--- src/rtl/csa_mult_pkg.sv ---
// Shared definitions for the carry-save sequential multiplier.
// Latency: n/a (types and constants only).
// Backpressure: n/a.
package csa_mult_pkg;

  localparam int W = 32;

  // Index of the final ACCUM cycle; 32 partial products, counted 0..31.
  localparam int ACCUM_LAST = 31;

  typedef enum logic [2:0] {
    IDLE     = 3'd0,
    ACCUM    = 3'd1,
    RESOLVE  = 3'd2,
    RESOLVE2 = 3'd3,
    DONE     = 3'd4
  } csa_mult_state_t;

endpackage

--- src/rtl/csa.sv ---
// 32-bit 3:2 carry-save adder: reduces three operands to a sum/carry pair.
// Latency: combinational.
// Backpressure: none.
// Ports: x, y, z operands; sum = bitwise sum; carry = majority shifted left
// by one (bit 0 is zero, the carry out of bit W-1 is dropped).
module csa
  import csa_mult_pkg::*;
(
  input  logic [W-1:0] x,
  input  logic [W-1:0] y,
  input  logic [W-1:0] z,
  output logic [W-1:0] sum,
  output logic [W-1:0] carry
);

  logic [W-1:0] maj;

  assign sum   = x ^ y ^ z;
  assign maj   = (x & y) | (x & z) | (y & z);
  assign carry = {maj[W-2:0], 1'b0};

endmodule

--- src/rtl/csa_seq_mult.sv ---
// Sequential 32x32 -> low 32-bit multiplier, running product kept in carry-save form.
// Latency: 33 cycles from acceptance to out_valid (34 with CSA_MULT_CPA_REG_EN).
// Backpressure: holds p/out_valid in DONE until out_ready; in_ready only in IDLE.
// Ports: clk, rst_n (async active-low); a, b, in_valid, in_ready (operand
// handshake); p, out_valid, out_ready (result handshake).
// Option: CSA_MULT_CPA_REG_EN registers sum/carry before the final add.
module csa_seq_mult
  import csa_mult_pkg::*;
(
  input  logic         clk,
  input  logic         rst_n,
  input  logic [W-1:0] a,
  input  logic [W-1:0] b,
  input  logic         in_valid,
  output logic         in_ready,
  output logic [W-1:0] p,
  output logic         out_valid,
  input  logic         out_ready
);

  csa_mult_state_t state, state_nxt;

  logic [W-1:0] a_sh, b_sh;
  logic [W-1:0] sum_r, car_r;
  logic [W-1:0] pp, sum_nxt, car_nxt;
  logic [4:0]   cnt;

`ifdef CSA_MULT_CPA_REG_EN
  logic [W-1:0] s_q, c_q;
`endif

  // One partial product per cycle: multiplier bit 0 selects the shifted multiplicand.
  assign pp = b_sh[0] ? a_sh : '0;

  csa u_csa (
    .x     (sum_r),
    .y     (car_r),
    .z     (pp),
    .sum   (sum_nxt),
    .carry (car_nxt)
  );

  // State register.
  always_ff @(posedge clk or negedge rst_n) begin
    if (!rst_n) state <= IDLE;
    else        state <= state_nxt;
  end

  // Next-state logic.
  always_comb begin
    state_nxt = state;
    case (state)
      IDLE:     if (in_valid) state_nxt = ACCUM;
      ACCUM:    if (cnt == 5'(ACCUM_LAST)) state_nxt = RESOLVE;
`ifdef CSA_MULT_CPA_REG_EN
      RESOLVE:  state_nxt = RESOLVE2;
      RESOLVE2: state_nxt = DONE;
`else
      RESOLVE:  state_nxt = DONE;
`endif
      DONE:     if (out_ready) state_nxt = IDLE;
      default:  state_nxt = IDLE;
    endcase
  end

  // Output decode.
  always_comb begin
    in_ready = 1'b0;
    if (state == IDLE) in_ready = 1'b1;
  end

  // Datapath registers.
  always_ff @(posedge clk or negedge rst_n) begin
    if (!rst_n) begin
      a_sh      <= '0;
      b_sh      <= '0;
      sum_r     <= '0;
      car_r     <= '0;
      cnt       <= '0;
      p         <= '0;
      out_valid <= 1'b0;
`ifdef CSA_MULT_CPA_REG_EN
      s_q       <= '0;
      c_q       <= '0;
`endif
    end else begin
      case (state)
        IDLE: begin
          if (in_valid) begin
            a_sh  <= a;
            b_sh  <= b;
            sum_r <= '0;
            car_r <= '0;
            cnt   <= '0;
          end
        end
        ACCUM: begin
          sum_r <= sum_nxt;
          car_r <= car_nxt;
          a_sh  <= a_sh << 1;
          b_sh  <= b_sh >> 1;
          cnt   <= cnt + 5'd1;
        end
`ifdef CSA_MULT_CPA_REG_EN
        RESOLVE: begin
          // Register the carry-save pair so the ripple add starts from flops.
          s_q <= sum_r;
          c_q <= car_r;
        end
        RESOLVE2: begin
          p         <= s_q + c_q;
          out_valid <= 1'b1;
        end
`else
        RESOLVE: begin
          p         <= sum_r + car_r;
          out_valid <= 1'b1;
        end
`endif
        DONE: begin
          if (out_ready) out_valid <= 1'b0;
        end
        default: ;
      endcase
    end
  end

endmodule

--- config.mk ---
export PLATFORM = asap7
export DESIGN_NAME = csa_seq_mult
export DESIGN_NICKNAME = d
export VERILOG_FILES = /design/src/rtl/csa_mult_pkg.sv /design/src/rtl/csa.sv /design/src/rtl/csa_seq_mult.sv
export SDC_FILE = /design/constraint.sdc
export NUM_CORES = 1
export LEC_CHECK = 0
export BUFFER_PORTS_ARGS = -buffer_cell BUFx2_ASAP7_75t_R
export CORE_MARGIN = 2.5
export CORE_UTILIZATION = 34
export CORNER = TC
export CTS_CLUSTER_DIAMETER = 50
export CTS_CLUSTER_SIZE = 14
export DETAILED_ROUTE_END_ITERATION = 8
export GPL_ROUTABILITY_DRIVEN = 0
export HOLD_SLACK_MARGIN = 8.0
export PLACE_DENSITY = 0.6
export SLEW_MARGIN = 20
export SYNTH_ARGS = -nofsm -noshare
export SYNTH_HDL_FRONTEND = slang
export SYNTH_HIERARCHICAL = 1
export SYNTH_MINIMUM_KEEP_SIZE = 0
export SYNTH_SLANG_ARGS = --single-unit
--- constraint.sdc ---
# times in ps, capacitances in fF
create_clock -name clk -period 417 [get_ports clk]
set_input_delay 20.85 -clock clk [delete_from_list [all_inputs] [get_ports clk]]
set_output_delay 20.85 -clock clk [all_outputs]
set_load 2 [all_outputs]
---- Yosys cells after proc, flatten, opt, wreduce, memory -nomap -nowiden ----
Index checks and enable logic that the tools add are counted.
cells by class
  reduce and logical (&&, ||, !) cells .... 6
  bitwise logic cells ..................... 7
  muxes and demuxes ....................... 17
  add/sub/neg operators ................... 2
  equal/unequal tests ..................... 7
operators by type and width
  kind                   count
  $pmux W32 S2           4
  $mux W32               4
  $and A31 B31 Y31       3
  $xor A32 B32 Y32       2
  $or A31 B31 Y31        2
  $add A32 B32 Y32       1
  $pmux W3 S4            1
  $pmux W5 S2            1
  $mux W3                3
  $ne A2 B2 Y1 const B   3
  $add A5 B1 Y5 const B  1
  $eq A5 B5 Y1 const B   1
  $mux W5                1
  $reduce_and A2 Y1      2
  $reduce_bool A2 Y1     2
  $eq A3 B1 Y1 const B   1
  $eq A3 B2 Y1 const B   1
  $eq A3 B3 Y1 const B   1
  $logic_not A3 Y1       1
  $reduce_and A3 Y1      1
  $mux W1                2
  $pmux W1 S2            1
storage, ports and cells
  input bits .............................. 68
  flip-flop bits (word level) ............. 169
  output and inout bits ................... 34

---- Depth between registers and ports, before layout ----
  depth in word-level cells ............... 5
  mapped depth ............................ 10
  gate-level depth less buffers ........... 9

---- Hierarchy ----
The synthesis kept the hierarchy.
by module, submodules not included
  module        sequential area each (µm²)  cells each  times used  area an instance (µm²)
  csa_seq_mult  64.065                      1,009       1           149.080
  csa           0.000                       97          1           9.506

---- Worst setup path after synthesis ----
No wires, ideal clock.
  path type ............................... register -> register
  start ................................... register car_r[1]
  end ..................................... register p[26]
  setup time .............................. 19.6 ps
  data required time ...................... 397.4 ps
  buffers on the path ..................... 1
  stages on the path, launching flop included .. 11
  arrival ................................. 363.7 ps
  slack ................................... 33.8 ps
  path through ............................ DFFASRHQNx1 INVx1 FAx1 MAJx2 OA211x2 OR4x1 AOI211x1 AO221x1 BUFx6f AO211x2 OA211x2
on the way
  cells in the longest elaborated chain, start to end .. 1
RTL lines
  element                 line                 text
  from (decl)             csa_seq_mult.sv:24   logic [W-1:0] sum_r, car_r;
  from (signal assigned)  csa_seq_mult.sv:99   car_r <= car_nxt;
  $add A32 B32 Y32        csa_seq_mult.sv:116  p <= sum_r + car_r;
  to (signal assigned)    csa_seq_mult.sv:116
  to (decl)               csa_seq_mult.sv:16   output logic [W-1:0] p,
Every way passes these cells.
A chain may end at the register's enable or synchronous reset.

---- Worst setup path after layout ----
  start ................................... register sum_r[1]
  end ..................................... register p[26]
on the way
  cells in the longest elaborated chain, start to end .. 1
RTL lines
  element                 line                 text
  from (decl)             csa_seq_mult.sv:24
  from (signal assigned)  csa_seq_mult.sv:98   sum_r <= sum_nxt;
  $add A32 B32 Y32        csa_seq_mult.sv:116
Every way passes these cells.

==> flow_results.xml <==
<?xml version="1.0" encoding="UTF-8"?>
<metrics>
  <group name="sta">
    <metric name="timing.slew.headroom" unit="%">41.6</metric>
    <metric name="setup_repair_after_global_routing_missed_its_margin" unit="">no</metric>
    <metric name="fin_setup_tns" unit="ps">0</metric>
    <metric name="timing_worst_slew_pin_value" unit="ps">187</metric>
    <metric name="final_hold_viol_count" unit="">0</metric>
    <metric name="fin_skew" unit="ps">7.35</metric>
    <metric name="timing.final.crit_share" unit="%">96.2</metric>
    <metric name="peak_freq" unit="MHz">2490</metric>
    <metric name="timing.final.setup_violations" unit="">0</metric>
    <metric name="layout_min_cycle_time" unit="ps">401</metric>
    <metric name="finalMaxSlewViolations" unit="">0</metric>
  </group>
  <group name="clock_network">
    <metric name="cts-htree-levels" unit="">4</metric>
    <metric name="cts_made_buffers" unit="">17</metric>
    <metric name="clk_latency_worst_skew_pair" unit="ps">81</metric>
    <metric name="setup_buffers_after_cts" unit="">0</metric>
    <metric name="cts.sink_count" unit="">169</metric>
    <metric name="clk_root_buffer_cell" unit="">BUFx8_ASAP7_75t_R</metric>
    <metric name="cts_buffer_depth" unit="">2</metric>
    <metric name="tritoncts" unit="">built</metric>
    <metric name="clkSlewWorstSetupHoldPaths" unit="ps">14</metric>
  </group>
  <group name="floorplan">
    <metric name="die_area" unit="um2">707</metric>
    <metric name="fp.dieH" unit="um">26.6</metric>
    <metric name="die_w" unit="um">26.6</metric>
    <metric name="floorplan.initialDensity" unit="%">34.5</metric>
    <metric name="ioPinCount" unit="">102</metric>
    <metric name="fp-row-count" unit="">79</metric>
    <metric name="floorplan.core_area" unit="um2">460</metric>
  </group>
  <group name="route">
    <metric name="detail_route.first_pass.iterations" unit="">4</metric>
    <metric name="drc" unit="">0</metric>
    <metric name="route.detailed.vias_per_inst" unit="">6.57</metric>
    <metric name="final_antenna_net_count" unit="">0</metric>
    <metric name="total_wire_length_after_detailed_routing" unit="mm">3.18</metric>
    <metric name="vias" unit="">10900</metric>
    <metric name="routed_wire_length_per_instance" unit="um">1.92</metric>
    <metric name="number_of_drc_violations_after_detailed_routing_iteration_0" unit="">341</metric>
  </group>
  <group name="power_and_ir_drop">
    <metric name="seq_power_share" unit="%">30.7</metric>
    <metric name="power_switching_share" unit="%">40.8</metric>
    <metric name="total_power" unit="W">0.00339</metric>
    <metric name="pwr-share-comb" unit="%">53.9</metric>
    <metric name="cellInternalPower" unit="W">0.00201</metric>
    <metric name="power_switching" unit="W">0.00138</metric>
    <metric name="power_per_standard_cell_area" unit="nW/um2">17600</metric>
    <metric name="power_leakage" unit="nW">133</metric>
    <metric name="clkPwrFrac" unit="%">15.3</metric>
    <metric name="power.ir.vdd_worst" unit="V">0.00504</metric>
  </group>
  <group name="global_route">
    <metric name="grt_pass1_wl" unit="mm">5.16</metric>
    <metric name="first_global_vias" unit="">10000</metric>
    <metric name="groute.usage.overall" unit="%">5.54</metric>
    <metric name="grt_ovf" unit="">0</metric>
    <metric name="grt_max_degree" unit="">127</metric>
  </group>
  <group name="layout">
    <metric name="final_layout_size_suffix_gt1_share" unit="%">37.0</metric>
    <metric name="num_antenna_cells" unit="">0</metric>
    <metric name="nNetsFinal" unit="">1589</metric>
    <metric name="area_delta_synth_final" unit="%">21.6</metric>
  </group>
  <group name="worst_setup_path">
    <metric name="critical_path_peak_fanout" unit="">4</metric>
    <metric name="critical_path.cell_chain" unit="">INVx1 &gt; FAx1 &gt; MAJx2 &gt; OA211x2 &gt; OR4x1 &gt; AOI211x1 &gt; AO221x2 &gt; AO211x2 &gt; OA211x2</metric>
    <metric name="crit_path_top_delay_cell" unit="">DFFASRHQNx1_ASAP7_75t_R</metric>
    <metric name="worst_path_largest_cell_delay" unit="ps">64</metric>
    <metric name="crit_path_end_kind" unit="">register</metric>
    <metric name="criticalPathCategory" unit="">reg2reg</metric>
    <metric name="critPathBufInv" unit="">1</metric>
    <metric name="start_kind" unit="">register</metric>
    <metric name="timing.critical_path.required" unit="ps">476</metric>
    <metric name="worst_path_most_repeated_cell" unit="">OA211x2_ASAP7_75t_R</metric>
    <metric name="arrival" unit="ps">460</metric>
    <metric name="critPathTopFamily" unit="">compound AO/OA/AOI/OAI gates</metric>
  </group>
  <group name="placement">
    <metric name="dpl.hpwl" unit="mm">2.40</metric>
    <metric name="buffer_ports.inserted" unit="">101</metric>
  </group>
  <group name="synthesis">
    <metric name="syn-cell-area" unit="um2">159</metric>
    <metric name="ys.warnings.count" unit="">33</metric>
    <metric name="synth.lib_cells_used.distinct" unit="">40</metric>
    <metric name="syn-mean-instance-area" unit="um2">0.143</metric>
    <metric name="post_synth_inst_count" unit="">1106</metric>
    <metric name="synthesized_flop_and_latch_total" unit="">169</metric>
    <metric name="synth_seq_area_share" unit="%">40.4</metric>
  </group>
  <group name="status">
    <metric name="outcome" unit="">completed</metric>
  </group>
  <group name="min_path">
    <metric name="min-delay-path-class" unit="">in2async</metric>
  </group>
  <group name="job">
    <metric name="cap_viol_max_count" unit="">0</metric>
  </group>
</metrics>
-- cells by family after synthesis --
group / synth area share (%)
AO/OA/AOI/OAI: 24.7
AND/OR/NAND/NOR: 15.6
buffers and inverters: 7.80
flip-flops: 40.4
XOR/XNOR: 5.61
adder cells (fa/ha/maj): 5.86
other: 0.0552
-- worst paths after layout --
check / start / endpoint / slack [ps] / cells past startpoint
setup / recovery: sum_r[1] / p[26] / 16 / 9
hold / removal: rst_n / car_r[3] / 8 / 5
setup reg to reg: sum_r[1] / p[26] / 16 / 9
hold reg to reg: b_sh[6] / b_sh[6] / 56 / 1
max in group asynchronous: rst_n / sum_r[10] / 322 / 6
min in group clk: b[31] / b_sh[31] / 15 / 5
-- timing repair --
| action | CTS | global route |
|---|---|---|
| endpoints found under the setup margin | 2 | 2 |
| hold buffers | 138 | 0 |
| pin swaps | 0 | 0 |
| resized for setup | 1 | 1 |
| hold endpoints to repair | 120 | 0 |
| cloned | 0 | 0 |
-- placed cells by master (no fill, tap or decap), types with 4 or more instances in the layout --
cell                     count
AND2x2_ASAP7_75t_R          33
AND3x1_ASAP7_75t_R          12
AND4x1_ASAP7_75t_R          10
AO211x2_ASAP7_75t_R          5
AO21x1_ASAP7_75t_R          12
AO221x1_ASAP7_75t_R          6
AO22x1_ASAP7_75t_R          65
AOI21x1_ASAP7_75t_R         73
AOI221x1_ASAP7_75t_R         6
BUFx16f_ASAP7_75t_R         17
BUFx2_ASAP7_75t_R          240
BUFx3_ASAP7_75t_R           10
BUFx6f_ASAP7_75t_R           4
DFFASRHQNx1_ASAP7_75t_R    169
FAx1_ASAP7_75t_R            32
INVx1_ASAP7_75t_R          170
INVx4_ASAP7_75t_R            4
MAJx2_ASAP7_75t_R           21
NAND2x1_ASAP7_75t_R        115
NAND3x1_ASAP7_75t_R          4
NOR2x1_ASAP7_75t_R          52
OA211x2_ASAP7_75t_R         74
OA21x2_ASAP7_75t_R          45
OAI21x1_ASAP7_75t_R         16
OR2x2_ASAP7_75t_R           30
OR3x1_ASAP7_75t_R           12
OR4x1_ASAP7_75t_R            4
TIEHIx1_ASAP7_75t_R        169
XNOR2x1_ASAP7_75t_R          4
XNOR2x2_ASAP7_75t_R         19
XOR2x2_ASAP7_75t_R          31
-- power groups by stage --
stage	combinational (W)	clock, W	sequential (W)
2_1_floorplan	0.00164	0	0.00101
3_5_place_dp	0.00181	0	0.00106
6_report	0.00183	0.000520	0.00104
4_1_cts	0.00184	0.000527	0.00105
3_3_place_gp	0.00179	0	0.00105
5_1_grt	0.00194	0.000543	0.00107
-- routing by layer --
layer	track usage [%]	vias to the layer above	wire (um)
M7	0	-	0
M6	0	0	0
M5	1.74	0	97
M4	1.70	64	234
M3	10.4	399	1480
M2	13.4	6228	1370
M1	-	4210	-
-- through the flow --
step / setup WS, ps / util, % / instances / hold WS [ps] / cell area (um2)
5_1_grt: 3.79 / 42.0 / 1659 / 9.41 / 193
2_1_floorplan: 33.8 / - / 1274 / -0.313 / 166
3_3_place_gp: 12.3 / 38.1 / 1487 / 39.6 / 175
6_report: 15.7 / 42.0 / 1659 / 8.08 / 193
3_5_place_dp: 7.60 / 38.1 / 1487 / 42.3 / 175
4_1_cts: 7.97 / 41.7 / 1656 / 9.31 / 192
-- state kept, by name, indices dropped and copies added, names as in the netlist --
signal	cells
p	32
car_r	32
sum_r	32
b_sh	32
state	3
a_sh	32
cnt	5
out_valid	1
-- area by class of cell --
cell class	count	area, um2
flip-flops and latches	169	64.1
fillers	2314	267
multi-input cells	702	82.1
tie cells	170	7.44
clock inverters	9	0.802
inverters	171	7.49
repair buffers	258	20.3
clock buffers	22	6.01
well taps	158	4.61
-- synthesized netlist by cell type --
| master | number | share of area [%] |
|---|---|---|
| FAx1_ASAP7_75t_R | 32 | 4.1 |
| AND3x1_ASAP7_75t_R | 12 | 0.66 |
| OA31x2_ASAP7_75t_R | 3 | 0.41 |
| DFFASRHQNx1_ASAP7_75t_R | 169 | 40 |
| AND2x2_ASAP7_75t_R | 33 | 1.8 |
| AOI22x1_ASAP7_75t_R | 1 | 0.092 |
| OR3x1_ASAP7_75t_R | 12 | 0.66 |
| OA22x2_ASAP7_75t_R | 1 | 0.092 |
| OA221x2_ASAP7_75t_R | 1 | 0.15 |
| AOI211x1_ASAP7_75t_R | 3 | 0.33 |
| BUFx2_ASAP7_75t_R | 57 | 2.6 |
| XOR2x2_ASAP7_75t_R | 31 | 3.1 |
| OR5x1_ASAP7_75t_R | 2 | 0.15 |
| XNOR2x1_ASAP7_75t_R | 4 | 0.44 |
| AO221x1_ASAP7_75t_R | 7 | 0.64 |
| OR2x2_ASAP7_75t_R | 30 | 1.7 |
| XNOR2x2_ASAP7_75t_R | 19 | 1.9 |
| BUFx6f_ASAP7_75t_R | 5 | 0.46 |
| XOR2x1_ASAP7_75t_R | 1 | 0.11 |
| AO22x1_ASAP7_75t_R | 65 | 5.4 |
| OA21x2_ASAP7_75t_R | 45 | 2.9 |
| AOI21x1_ASAP7_75t_R | 73 | 5.4 |
| OA211x2_ASAP7_75t_R | 74 | 5.4 |
| AO21x1_ASAP7_75t_R | 13 | 0.72 |
| NOR2x1_ASAP7_75t_R | 52 | 2.9 |
| NAND2x1_ASAP7_75t_R | 115 | 6.3 |
| AOI221x1_ASAP7_75t_R | 6 | 0.77 |
| OAI21x1_ASAP7_75t_R | 16 | 1.2 |
| MAJx2_ASAP7_75t_R | 21 | 1.7 |
| OA222x2_ASAP7_75t_R | 1 | 0.11 |
| AND4x1_ASAP7_75t_R | 10 | 0.64 |
| AO211x2_ASAP7_75t_R | 5 | 0.74 |
| TIEHIx1_ASAP7_75t_R | 1 | 0.028 |
| NAND3x1_ASAP7_75t_R | 4 | 0.40 |
| NOR3x1_ASAP7_75t_R | 1 | 0.10 |
| AO32x1_ASAP7_75t_R | 3 | 0.22 |
| OR4x1_ASAP7_75t_R | 4 | 0.26 |
| INVx1_ASAP7_75t_R | 171 | 4.7 |
| OAI22x1_ASAP7_75t_R | 2 | 0.18 |
| TIELOx1_ASAP7_75t_R | 1 | 0.028 |
-- worst reg2reg max path, delay by kind of cell (launching register included) --
kind	cells	stage delay [ps]
buffers and inverters	1	30
AND/OR/NAND/NOR	1	44
adder cells (fa/ha/maj)	2	70
AO/OA/AOI/OAI	5	171
flip-flops	1	64
Power figures use the tool's default switching activity.
